[src/rtl/am_bip_calculator_pkg.sv]
// Shared constants and types for the per-lane AM BIP calculator.
package am_bip_calculator_pkg;

   localparam int unsigned NB_DATA         = 66;
   localparam int unsigned NB_BIP          = 8;
   localparam int unsigned AM_BLOCK_PERIOD = 16384;
   localparam int unsigned NB_BLOCK_COUNT  = $clog2(AM_BLOCK_PERIOD);

   // Block-bit offsets of the BIP3 and BIP7 fields inside an alignment marker
   localparam int unsigned BIP3_OFFSET = 26;
   localparam int unsigned BIP7_OFFSET = 58;

   typedef enum logic [0:0] {
      WAIT_AM = 1'b0,
      ACCUM   = 1'b1
   } bip_state_t;

endpackage

[src/rtl/am_bip_calculator_bip8_block_parity.sv]
// Combinational 66b block -> 8b bit-interleaved parity map.
// Block bit p lives at i_block[NB_DATA-1-p]; bits 0/1 are the sync header.
module am_bip_calculator_bip8_block_parity
   import am_bip_calculator_pkg::*;
(
   input  logic [NB_DATA-1:0] i_block,
   output logic [NB_BIP-1:0]  o_parity
);

   // Bit j covers block bits j+2, j+10, ... j+58; sync header folds into bits 3 and 4
   always_comb begin
      o_parity = '0;
      for (int j = 0; j < 8; j++) begin
         for (int k = 0; k < 8; k++) begin
            o_parity[j] = o_parity[j] ^ i_block[NB_DATA-1-(j+2+8*k)];
         end
      end
      o_parity[3] = o_parity[3] ^ i_block[NB_DATA-1];
      o_parity[4] = o_parity[4] ^ i_block[NB_DATA-2];
   end

endmodule

[src/rtl/am_bip_calculator.sv]
// Per-lane BIP3 accumulator between alignment markers, with received/calculated
// BIP report, BIP7 consistency flag and missing-AM detection.
module am_bip_calculator
   import am_bip_calculator_pkg::*;
(
   input  logic               i_clock,
   input  logic               i_reset,
   input  logic               i_enable,
   input  logic               i_valid,
   input  logic [NB_DATA-1:0] i_data,
   input  logic               i_am_flag,
   output logic [NB_BIP-1:0]  o_recived_bip,
   output logic [NB_BIP-1:0]  o_calculated_bip,
   output logic               o_match,
   output logic               o_bip7_error,
   output logic               o_am_missing
);

   localparam logic [NB_BLOCK_COUNT-1:0] LAST_COUNT = NB_BLOCK_COUNT'(AM_BLOCK_PERIOD - 1);

   bip_state_t                state;
   logic [NB_BIP-1:0]         acc;
   logic [NB_BLOCK_COUNT-1:0] cnt;
   logic [NB_BIP-1:0]         block_bip_c;
   logic [NB_BIP-1:0]         bip3_field_c;
   logic [NB_BIP-1:0]         bip7_field_c;
   logic                      accept_c;

   am_bip_calculator_bip8_block_parity u_block_parity (
      .i_block  (i_data),
      .o_parity (block_bip_c)
   );

   // Field bit j is block bit offset+j
   always_comb begin
      bip3_field_c = '0;
      bip7_field_c = '0;
      for (int j = 0; j < 8; j++) begin
         bip3_field_c[j] = i_data[NB_DATA-1-BIP3_OFFSET-j];
         bip7_field_c[j] = i_data[NB_DATA-1-BIP7_OFFSET-j];
      end
   end

   assign accept_c = i_enable & i_valid;

   always_ff @(posedge i_clock) begin
      if (i_reset) begin
         state            <= WAIT_AM;
         acc              <= '0;
         cnt              <= '0;
         o_recived_bip    <= '0;
         o_calculated_bip <= '0;
         o_match          <= 1'b0;
         o_bip7_error     <= 1'b0;
         o_am_missing     <= 1'b0;
      end else begin
         o_match      <= 1'b0;
         o_bip7_error <= 1'b0;
         o_am_missing <= 1'b0;
         if (accept_c) begin
            case (state)
               WAIT_AM: begin
                  if (i_am_flag) begin
                     acc   <= block_bip_c;
                     cnt   <= '0;
                     state <= ACCUM;
                  end
               end
               ACCUM: begin
                  if (i_am_flag) begin
                     // The new period starts with, and includes, this AM
                     o_calculated_bip <= acc;
                     o_recived_bip    <= bip3_field_c;
                     o_match          <= 1'b1;
                     o_bip7_error     <= (bip7_field_c != ~bip3_field_c);
                     acc              <= block_bip_c;
                     cnt              <= '0;
                  end else if (cnt == LAST_COUNT) begin
                     o_am_missing <= 1'b1;
                     acc          <= '0;
                     cnt          <= '0;
                     state        <= WAIT_AM;
                  end else begin
                     acc <= acc ^ block_bip_c;
                     cnt <= cnt + NB_BLOCK_COUNT'(1);
                  end
               end
               default: state <= WAIT_AM;
            endcase
         end
      end
   end

endmodule

[config.mk]
export PLATFORM = ihp-sg13g2
export DESIGN_NAME = am_bip_calculator
export DESIGN_NICKNAME = d
export VERILOG_FILES = /design/src/rtl/am_bip_calculator_pkg.sv /design/src/rtl/am_bip_calculator_bip8_block_parity.sv /design/src/rtl/am_bip_calculator.sv
export SDC_FILE = /design/constraint.sdc
export NUM_CORES = 1
export LEC_CHECK = 0
export BUFFER_PORTS_ARGS = -buffer_cell sg13g2_buf_2
export CAP_MARGIN = 20
export CORE_ASPECT_RATIO = 2
export CORE_MARGIN = 22
export CORE_UTILIZATION = 54
export CTS_BUF_LIST = sg13g2_buf_8
export DETAILED_ROUTE_END_ITERATION = 6
export PLACE_DENSITY = 0.92
export SLEW_MARGIN = 0
export SYNTH_ARGS = -nofsm -noshare
export SYNTH_HDL_FRONTEND = slang
export SYNTH_SLANG_ARGS = --single-unit
[constraint.sdc]
create_clock -name i_clock -period 1.3 [get_ports i_clock]
set_clock_uncertainty 0.05 [all_clocks]
set_input_delay 0.065 -clock i_clock [delete_from_list [all_inputs] [get_ports i_clock]]
set_output_delay 0.065 -clock i_clock [all_outputs]
set_load 0.01 [all_outputs]
; Word level (Yosys, flattened, before mapping)
; Index checks and enable logic that the tools add are counted.
[totals]
reg_bits = 42
in_bits = 71
out_inout_bits = 19
elab_cells = 94
[classes]
add_sub_neg = 1
eq_ne = 3
mux = 13
bitwise = 64
n_reduce_logical = 5
[op_table]
columns = cell, count
row1 = 1-bit bitwise XOR, 58
row2 = 14-bit two-way mux, 3
row3 = 14-bit one-hot mux with 2 select lines, 1
row4 = 8-bit two-way mux, 3
row5 = 8-bit one-hot mux with 2 select lines, 1
row6 = "14-bit by 1-bit adder with 14-bit output, second input constant", 1
row7 = "14-bit equality test, second input constant", 1
row8 = 8-bit != test, 1
row9 = 8-bit inverter, 1
row10 = 4-bit OR reduction, 2
row11 = 8-bit bitwise XOR, 1
row12 = 1-bit two-way mux, 4
row13 = 1-bit inverter, 3
row14 = 3-bit AND reduction, 1
row15 = 3-bit OR reduction, 1
row16 = "2-bit != test, second input constant", 1
row17 = 1-bit one-hot mux with 2 select lines, 1
row18 = 2-bit AND reduction, 1
row19 = 1-bit AND, 1

; Depth between registers and ports, before layout
; Gate-level depths: netlist of run 1.
[logic_depth]
word_depth = 12
mapped_depth = 7

; Modules after synthesis
; Synthesis of run 1 repeated with hierarchy kept, for this count alone.
[hier_totals]
hier_cells = 346
area_unflattened_um2 = 5227.2
[by_module_without_submodules]
columns = module, instances, cells_per_inst, area_per_inst_um2
row1 = am_bip_calculator, 1, 288, 4385.3
row2 = am_bip_calculator_bip8_block_parity, 1, 58, 841.9

; Worst setup path before layout of run 1
; OpenSTA, ideal clock, no wires.
[synth_timing]
path_type = reg2reg
startpoint = register cnt[5]
endpoint = register acc[7]
arrival_ns = 1.000
setup_slack_ns = 0.131
stages_incl_launch_ff = 7
n_path_buf = 1
cell_sequence = dfrbpq_1 and4_1 and3_1 buf_8 nand3_1 and4_1 a21o_1
[synth_via]
elab_chain_cells = 4
[synth_lines]
columns = element, line
row1 = "start, declared", am_bip_calculator.sv:23  ; logic [NB_BLOCK_COUNT-1:0] cnt;
row2 = "start signal, assigned", am_bip_calculator.sv:85  ; cnt <= cnt + NB_BLOCK_COUNT'(1);
row3 = 14-bit equality test, am_bip_calculator.sv:78  ; end else if (cnt == LAST_COUNT) begin
row4 = 8-bit two-way mux, am_bip_calculator.sv:78
row5 = 8-bit two-way mux, am_bip_calculator.sv:70  ; if (i_am_flag) begin
row6 = 8-bit one-hot mux with 2 select lines, am_bip_calculator.sv:61  ; case (state)
row7 = "end signal, assigned", am_bip_calculator.sv:64  ; acc <= block_bip_c;
row8 = "end signal, assigned", am_bip_calculator.sv:76  ; acc <= block_bip_c;
row9 = "end signal, assigned", am_bip_calculator.sv:84  ; acc <= acc ^ block_bip_c;
row10 = "end, declared", am_bip_calculator.sv:22  ; logic [NB_BIP-1:0] acc;
; No other way between the ends.
; A chain may end at the register's enable or synchronous reset.

; Worst setup path in the final report of run 1
[layout_timing]
startpoint = register state
endpoint = register acc[4]
[layout_via]
elab_chain_cells = 3
elab_cells_between_ends = 4
classes_between = 1 x eq/ne / 1 x mux / 1 x bitwise / 1 x reduce/logical
[layout_lines]
columns = element, line
row1 = "start, declared", am_bip_calculator.sv:21  ; bip_state_t state;
row2 = "start signal, assigned", am_bip_calculator.sv:48  ; state <= WAIT_AM;
row3 = "start signal, assigned", am_bip_calculator.sv:66  ; state <= ACCUM;
row4 = "start signal, assigned", am_bip_calculator.sv:82  ; state <= WAIT_AM;
row5 = 1-bit inverter (no source line), -
row6 = 2-bit != test (no source line), -
row7 = 2-bit AND reduction (no source line), -
; Parallel ways exist; a longest one is shown, timed or not.

==> results of run 1 <==
==> worst max-delay path: cells and delay by family (launching register included) <==
family | cells | cell delay (ps)
AOI/OAI and AO/OA | 1 | 120
and+or+nand+nor | 4 | 650
DFF | 1 | 260
==> power groups by stage <==
stage | logic [mW] | registers [mW] | clock network [mW]
2_1_floorplan | 0.238 | 1.81 | 0
3_3_place_gp | 0.358 | 1.81 | 0
3_5_place_dp | 0.370 | 1.81 | 0
4_1_cts | 0.372 | 1.79 | 0.879
5_1_grt | 0.410 | 1.80 | 0.926
6_report | 0.377 | 1.79 | 0.870
==> cells in the final DEF (no fill, tap or decap), types with 6 or more instances in the layout <==
cell type  instances
a22oi_1            6
and2_1             6
xnor2_1           48
nand2_1           46
buf_1             19
dfrbpq_1          42
nand3_1            6
a21o_1             6
tiehi             42
a21oi_1           30
buf_2             90
o21ai_1           22
buf_8             11
and4_1             9
xor2_1            13
nor2_1            24
inv_1              8
==> registers in the layout, summed over array words and instances, names as in the netlist <==
signal,cells
state,1
o_bip7_error,1
o_calculated_bip,8
cnt,14
o_recived_bip,8
acc,8
o_am_missing,1
o_match,1
==> routing by layer <==
layer   vias up  track usage, %  routed length, um
Metal5        -               0                  0
Metal4        0               0                597
Metal3      104            9.43               3880
Metal2     1119            24.3               6620
Metal1     1306               -                  -
==> per-stage QoR <==
stage	setup slack [ps]	std cells	total power, mW
2_1_floorplan	131	340	2.04
3_5_place_dp	28.7	435	2.18
5_1_grt	-2.14	452	3.13
4_1_cts	8.84	450	3.04
3_3_place_gp	58.8	435	2.17
6_report	82.3	452	3.04
==> cell type report <==
type	instances	area share, %
Multi-Input combinational cell	239	40.9
Sequential cell	42	33.5
Timing Repair Buffer	112	16.5
Tie cell	42	4.96
Clock buffer	9	3.45
Clock inverter	6	0.531
Inverter	2	0.177
==> timing repair <==
item	in CTS	in global routing
setup buffers	0	2
hold buffers	0	0
endpoints found under the setup margin	0	9
resized for setup	0	2
==> logic make-up (layout without fill, tap and decap cells) <==
group / count (synthesis) / in the layout / synth area share [%]
xor gates and xnor gates: 61 / 61 / 18.8
buffers and inverters: 17 / 129 / 3.00
other: 1 / 42 / 0.154
DFF: 42 / 42 / 43.6
AOI/OAI and AO/OA: 64 / 64 / 13.0
and+or+nand+nor: 114 / 114 / 21.5
==> final timing paths <==
| check | from | end | slack (ps) | cells past startpoint |
|---|---|---|---|---|
| setup / recovery | state | acc[4] | 80 | 5 |
| hold / removal | i_reset | cnt[11] | 20 | 2 |
| hold reg to reg | o_recived_bip[5] | o_recived_bip[5] | 250 | 2 |
| setup reg to reg | state | acc[4] | 80 | 5 |
==> impl_metrics.json, run 1 <==
{
  "setup_violations": 0,
  "slowest_stage": "dfrbpq_1",
  "hp-class": "input pin to register",
  "critPathLaunchType": "register",
  "drcViolationCount": 0,
  "powerDensity_mw_per_mm2": 495,
  "cap_violations": 0,
  "avgSynthCellArea_um2": 15.8,
  "comb_power_share_pct": 12.4,
  "start_util_pct": 55.8,
  "cts_tree": "done",
  "power.internal_mw": 2.49,
  "clock_path_buffers": 2,
  "antenna_cells": 0,
  "grt_pass1_vias": 2384,
  "drt_pass1_iterations": 4,
  "grt_max_degree": 9,
  "ir_drop_mv": 5.61,
  "switchingPower_uw": 550,
  "worstPathRequired_ps": 1290,
  "fin_tns_setup_ps": 0,
  "rows": 34,
  "critPathMaxFanout": 8,
  "synth.distinct_cells": 26,
  "layout-drive-gt1-share_pct": 23.2,
  "drt_wl_total_mm": 11.1,
  "nNetsFinal": 519,
  "status": "finished, final reports clean",
  "cts_buffers": 9,
  "multiInputGateArea_mm2": 0.00251,
  "worstSetupEndpointType": "register",
  "ant_nets": 0,
  "hold_ws_ps": 16.5,
  "cpPeakStageDelay_ps": 260,
  "routedWlPerCell_um": 24.5,
  "worst-slew-pin-transition_ps": 256,
  "drtIter0Drc": 174,
  "fin_util_pct": 72.7,
  "yosys.area.top_type": "dfrbpq_1",
  "fp.dieW_um": 110,
  "die_h_um": 176,
  "clkTransAtPathRegs_ps": 30,
  "clk_latency_ps": 170,
  "ys_ff_latch": 42,
  "critical_path_class": "register to register",
  "pwr-share-clk_pct": 28.6,
  "ys.flop_type": "dfrbpq_1",
  "avgViaCountPerCell": 5.60,
  "port_buffers": 89,
  "synthTopCellsByCount": "48 x xnor2_1, 46 x nand2_1, 42 x dfrbpq_1",
  "grt-ovfl-total": 0,
  "synth_area_leaders": "dfrbpq_1 44%, xnor2_1 15%, nand2_1 7.1%",
  "ys_seq_area_share_pct": 43.6,
  "die_area_mm2": 0.0194,
  "post-route-period-util_pct": 93.7,
  "fillCellCount": 395,
  "final_area_mm2": 0.00615,
  "dpl.hpwl_mm": 9.27,
  "syn_inst": 299,
  "tap_cells": 0,
  "postPlaceCellArea_mm2": 0.00586,
  "switching_share_pct": 18.1,
  "netlist_area_mm2": 0.00472,
  "vias": 2529,
  "grt_antenna_before_repair": 0,
  "place.gp.congestion": 0.591,
  "register_area_mm2": 0.00206,
  "core_mm2": 0.00845,
  "drv_slew": 0,
  "power.leakage_nw": 181,
  "synth_most_common_cell": "xnor2_1",
  "period_needed_ps": 1220,
  "synth_top_cell_area_share_pct": 43.6,
  "ys_warn_count": 1,
  "hold_viol_final": 0,
  "timing.fmax_ghz": 0.821,
  "power.share.sequential_pct": 59.0,
  "cts_root_buf": "buf_8",
  "crit_arrival_ps": 1200,
  "global_route.usage.total_pct": 7.91,
  "max-slew-margin-rel_pct": 89.8,
  "drv_fanout": 0,
  "grt_pass1_wl_mm": 16.4,
  "h-tree-depth": 3,
  "cts.sinks": 42,
  "io_pins": 90,
  "cpMostUsedCell": "nor2_1",
  "path_cells": "nor2_1 -> nand2b_2 -> nor2_1 -> nand2_1 -> o21ai_1",
  "area_growth_pct": 30.3
}
(Power assumes the default switching activity.)
==> run 2, diff against run 1 <==
ABC_AREA = 1   (was not set)
RECOVER_POWER = 100   (was not set)
==> run 2 against run 1 <==
Effect of this change:
- the run now ends with setup timing unresolved
- maximum frequency is 22% lower
- first-iteration DRC count increased by 44%
- highest routed layer is now Metal5
- core utilization rose by 3.9 points
- global-route usage increased by 0.80 points
- critical endpoint is now acc[2]
- via count up 9.7%
- hold slack better by 52 ps
- sequential share of layout area decreased by 1.6 points
- clock power increased by 0.6%
- count of clock-buffer cells in the layout is the same
- combinational power rose by 5.8%
- power rose by 1.1%
==> impl_metrics.json, run 2 <==
{
  "post-route-period-util_pct": 121,
  "postPlaceCellArea_mm2": 0.00601,
  "yosys.area.top_type": "dfrbpq_1",
  "drv_slew": 0,
  "fin_util_pct": 76.7,
  "violations": "setup timing",
  "total_power_mw": 3.08,
  "syn_inst": 311,
  "ant_nets": 0,
  "global_route.usage.total_pct": 8.72,
  "grt_max_degree": 9,
  "layout_common_cells": "74 x buf_1, 73 x buf_2, 49 x xnor2_1",
  "synth_top_cell_area_share_pct": 43.5,
  "avgSynthCellArea_um2": 15.2,
  "rows": 34,
  "power.leakage_nw": 169,
  "antenna_cells": 0,
  "synth_area_leaders": "dfrbpq_1 44%, xnor2_1 15%, a21oi_1 7.7%",
  "avgViaCountPerCell": 5.46,
  "routedWlPerCell_um": 24.6,
  "fin_tns_setup_ps": -2530,
  "clk_latency_ps": 170,
  "h-tree-depth": 3,
  "synth_comb_area_leader": "XOR/XNOR gates",
  "r2r-start": "cnt[1]",
  "setup_violations": 14,
  "status": "finished with violations",
  "start_util_pct": 55.9,
  "largest_reg_flops": 14,
  "synth_simple_gate_area_share_pct": 15.1,
  "final_common_cell": "buf_1",
  "dp_cells": 466,
  "ys_seq_area_share_pct": 43.5,
  "final_area_mm2": 0.00648,
  "synth.distinct_cells": 25,
  "worstPathRequired_ps": 1300,
  "clock_path_buffers": 2,
  "synthMuxAreaShare_pct": 0,
  "powerDensity_mw_per_mm2": 475,
  "grt-ovfl-total": 0,
  "worst-slew-pin-transition_ps": 242,
  "synthTopCellsByCount": "49 x xnor2_1, 42 x dfrbpq_1, 42 x nand2_1",
  "timing.fmax_ghz": 0.637,
  "cts_root_buf": "buf_8",
  "max-slew-margin-rel_pct": 90.4,
  "netlist_area_mm2": 0.00473,
  "hold_viol_final": 0,
  "synth_xor_xnor_area_share_pct": 18.7,
  "pwr-share-clk_pct": 28.4,
  "rsz0062_at_grt": "yes",
  "port_buffers": 89,
  "cts.sinks": 42,
  "ys.flop_type": "dfrbpq_1",
  "synth_compound_area_share_pct": 15.2,
  "core_mm2": 0.00845,
  "worstSetupEndpointType": "register",
  "place.gp.congestion": 0.565,
  "nNetsFinal": 575,
  "top_register": "cnt",
  "area_growth_pct": 37.0,
  "power.internal_mw": 2.50,
  "critPathMaxFanout": 8,
  "layout-drive-gt1-share_pct": 22.2,
  "crit_arrival_ps": 1570,
  "final.setup.worst_slack_ps": -270,
  "period_needed_ps": 1570,
  "cap_violations": 0,
  "power.share.sequential_pct": 58.6,
  "ys_ff_latch": 42,
  "min_from": "i_data[39]",
  "grt_pass1_vias": 2546,
  "ir_drop_mv": 7.40,
  "io_pins": 90,
  "die_h_um": 176,
  "grt_pass1_wl_mm": 17.8,
  "switchingPower_uw": 576,
  "cts_buffers": 9,
  "clkTransAtPathRegs_ps": 30,
  "cts_tree": "done",
  "place_ws_ps": -69.8,
  "tap_cells": 0,
  "die_area_mm2": 0.0194,
  "comb_power_share_pct": 13.0,
  "synth_most_common_cell": "xnor2_1",
  "critical_path_class": "register to register",
  "hold_ws_ps": 68.7,
  "critPathLaunchType": "register",
  "fp.dieW_um": 110,
  "drv_fanout": 0,
  "switching_share_pct": 18.7,
  "drt_wl_total_mm": 12.5,
  "drtIter0Drc": 250,
  "vias": 2775,
  "hp-class": "input pin to register",
  "cp-startpoint": "cnt[1]",
  "drt_pass1_iterations": 5,
  "fin_cells": 508,
  "dpl.hpwl_mm": 9.75,
  "drcViolationCount": 0,
  "ys_warn_count": 1,
  "grt_antenna_before_repair": 0
}
==> run 2: cell count changes after synthesis, moves of 5 or more <==
cell and delta:
nor2_1 -12, a21oi_1 +10, nor3_2 +5, buf_1 -5, a22oi_1 -6, nor3_1 +8, and2_1 -6, and4_1 -10
a21oi_2 +7, inv_1 +35, and3_1 -5, a21o_1 -6
==> run 2: cells by family after synthesis <==
family,Yosys count
and+or+nand+nor,85
AOI/OAI and AO/OA,73
xor gates and xnor gates,61
buffers and inverters,49
DFF,42
other,1
==> run 2: worst paths after layout <==
path	endpoint	slack (ps)	cells past startpoint
setup / recovery	acc[2]	-270	11
hold / removal	o_recived_bip[0]	70	3
setup reg to reg	acc[2]	-270	11
hold reg to reg	o_calculated_bip[5]	240	2
==> run 2: power by group through the flow <==
stage               Clock, mW  Combinational (mW)  Sequential, mW
CTS                     0.879               0.391            1.80
finish                  0.875               0.399            1.80
floorplan                   0               0.238            1.81
global route            0.940               0.431            1.80
detailed placement          0               0.379            1.82
global placement            0               0.362            1.82
==> run 2: layout make-up <==
type	instances	area (um2)
multi-input cells	219	2370
repair buffers	152	1280
clock inverters	6	32.7
clock buffers	9	212
flip-flops and latches	42	2060
inverters	38	214
tie cells	42	305
fillers	347	1970
==> run 2: worst max-delay path, cell delays in order, from the launching register on <==
cell and delay [ps]:
dfrbpq_2 190, nand2_2 60, nor3_2 100, nand4_1 180, nor3_2 160, nand3_1 170
nor3_2 140, nand3_1 100, buf_4 120, buf_1 80, nand2_2 30, a21oi_2 50
==> run 2: metal layers <==
metal | routed length (um) | track usage (%) | share of wire, %
Metal2 | 7640 | 27.9 | 61
Metal4 | 1010 | 0.300 | 8.1
Metal5 | 3 | 0 | 0.024
Metal3 | 3830 | 9.28 | 31
==> run 2: timing repair <==
action                                 4_1_cts  5_1_grt
setup endpoints to repair                   12       19
gates resized for setup                      6       12
pin swaps                                    1        6
hold buffers                                 2        0
setup buffers                               11       20
endpoints found under the hold margin        1        0
==> run 3, diff against run 2 <==
CTS_BUF_LIST = sg13g2_buf_4   (was sg13g2_buf_8)
==> run 3 against run 2 <==
Effect of this change:
- the run still ends with setup timing unresolved
- die area unchanged
- power decreased by 11%
- hold slack worse by 50 ps
- first-iteration DRC count down 1.6%
- wire length decreased by 5.6%
- count of clock-buffer cells in the layout did not move
- via count decreased by 4.7%
- critical path depth shrank 1
- maximum frequency rose by 7.9%
- worst setup slack better by 120 ps
- final cell count down 3.1%
- sequential power about the same
- critical path type unchanged
- critical endpoint is now acc[3]
- largest cell class unchanged
- highest routed layer unchanged
==> impl_metrics.json, run 3 (synthesis results as in run 2) <==
{
  "status": "finished with violations",
  "avgViaCountPerCell": 5.37,
  "worstSetupEndpointType": "register",
  "timing.fmax_ghz": 0.688,
  "wl_metal2_mm": 7.27,
  "global_route.usage.total_pct": 8.62,
  "tap_cells": 0,
  "dpl.hpwl_mm": 9.75,
  "top_register": "cnt",
  "post-route-period-util_pct": 112,
  "hold_ws_ps": 18.7,
  "place.gp.congestion": 0.565,
  "hold_depth": 3,
  "drv_slew": 0,
  "clk_latency_ps": 220,
  "drcViolationCount": 0,
  "grt_antenna_before_repair": 0,
  "vias": 2644,
  "period_needed_ps": 1450,
  "cts_buffers": 9,
  "cap_violations": 0,
  "hold_viol_final": 0,
  "critPathMaxFanout": 8,
  "crit_arrival_ps": 1500,
  "rsz0062_at_grt": "yes",
  "layout_common_cells": "73 x buf_2, 61 x buf_1, 49 x xnor2_1",
  "power.leakage_nw": 171,
  "antenna_cells": 0,
  "cts.sinks": 42,
  "start_util_pct": 55.9,
  "hp-class": "input pin to register",
  "fp.dieW_um": 110,
  "die_area_mm2": 0.0194,
  "path_buf_inv": 1,
  "largest_reg_flops": 14,
  "critPathLaunchType": "register",
  "area_growth_pct": 32.5,
  "drt_wl_total_mm": 11.8,
  "path_cells": "nand2_2 -> nor3_2 -> nand4_1 -> nor3_2 -> nand3_1 -> nor3_2 -> nand3_1 -> buf_8 -> nand2_2 -> a21oi_2",
  "grt_pass1_wl_mm": 17.6,
  "drt_pass1_iterations": 4,
  "violations": "setup timing",
  "slowest_stage": "dfrbpq_2",
  "ir_drop_mv": 7.95,
  "grt-ovfl-total": 0,
  "core_mm2": 0.00845,
  "h-tree-depth": 3,
  "cts_tree": "done",
  "cpPeakStageDelay_ps": 190,
  "port_buffers": 89,
  "routedWlPerCell_um": 24.0,
  "final_common_cell": "buf_2",
  "wl_metal3_mm": 3.54,
  "crit_family": "simple AND/OR/NAND/NOR gates",
  "max-slew-margin-rel_pct": 92.0,
  "layout-drive-gt1-share_pct": 23.2,
  "final.setup.worst_slack_ps": -154,
  "hold_end": "o_recived_bip[0]",
  "clkTransAtPathRegs_ps": 40,
  "cpMostUsedCell": "nor3_2",
  "r2r-start": "cnt[1]",
  "grt_pass1_vias": 2513,
  "ant_nets": 0,
  "worstPathRequired_ps": 1350,
  "setup_violations": 11,
  "fin_util_pct": 74.1,
  "cp.depth": 10,
  "die_h_um": 176,
  "powerDensity_mw_per_mm2": 438,
  "nNetsFinal": 559,
  "min_from": "i_data[39]",
  "maxUsedRoutingLayer": "Metal5",
  "cts_root_buf": "buf_4",
  "reg2reg_depth": 10,
  "worst-slew-pin-transition_ps": 200,
  "clock_path_buffers": 2,
  "drv_fanout": 0,
  "grt_max_degree": 9,
  "critical_path_class": "register to register",
  "regToRegSetupSlack_ps": -150,
  "rows": 34,
  "drtIter0Drc": 246,
  "fin_tns_setup_ps": -1440,
  "r2r_end": "acc[3]",
  "wl_metal4_um": 931,
  "io_pins": 90,
  "total_power_mw": 2.74
}
==> run 3: how the worst max path moves through the flow <==
stage	startpoint	to	slack, ps
after global placement	cnt[1]	cnt[13]	-2
after global routing	cnt[3]	o_am_missing	-280
final	cnt[1]	acc[3]	-150
after floorplan	cnt[1]	acc[5]	-50
after detailed placement	cnt[1]	cnt[13]	-70
after CTS	cnt[1]	cnt[13]	-80
==> run 3: stage by stage <==
step / setup slack (ps) / instance area, um2 / instances
after floorplan: -53.7 / 5030 / 352
after global placement: -1.93 / 6010 / 466
final: -154 / 6260 / 492
after CTS: -80.5 / 6300 / 493
after detailed placement: -69.8 / 6010 / 466
after global routing: -277 / 6260 / 492
==> run 3: area by class of cell <==
type,count,area (um2)
clock buffers,9,131
clock inverters,6,32.7
fillers,390,2190
inverters,38,216
multi-input cells,219,2370
flip-flops and latches,42,2060
tie cells,42,305
repair buffers,136,1140
==> run 3: metal layers <==
metal   track usage (%)  vias to the layer above
Metal5                0                        -
Metal4            0.401                        3
Metal3             8.80                      132
Metal2             28.0                     1152
Metal1                -                     1357
==> run 3: worst reg2reg max path, stage by stage (launching register included) <==
cell and delay (ps):
dfrbpq_2 190, nand2_2 60, nor3_2 110, nand4_1 170, nor3_2 120, nand3_1 150
nor3_2 110, nand3_1 140, buf_8 130, nand2_2 50, a21oi_2 50
==> run 3: power by group <==
part / internal (mW) / switching (mW)
registers: 1.78 / 0.0144
clock network: 0.268 / 0.290
logic: 0.187 / 0.204
==> run 3: timing repair <==
item / CTS / global route
hold buffers: 1 / 0
pin swaps: 4 / 8
setup buffers: 11 / 3
hold endpoints to repair: 2 / 0
gates resized for setup: 9 / 11
setup endpoints to repair: 11 / 20
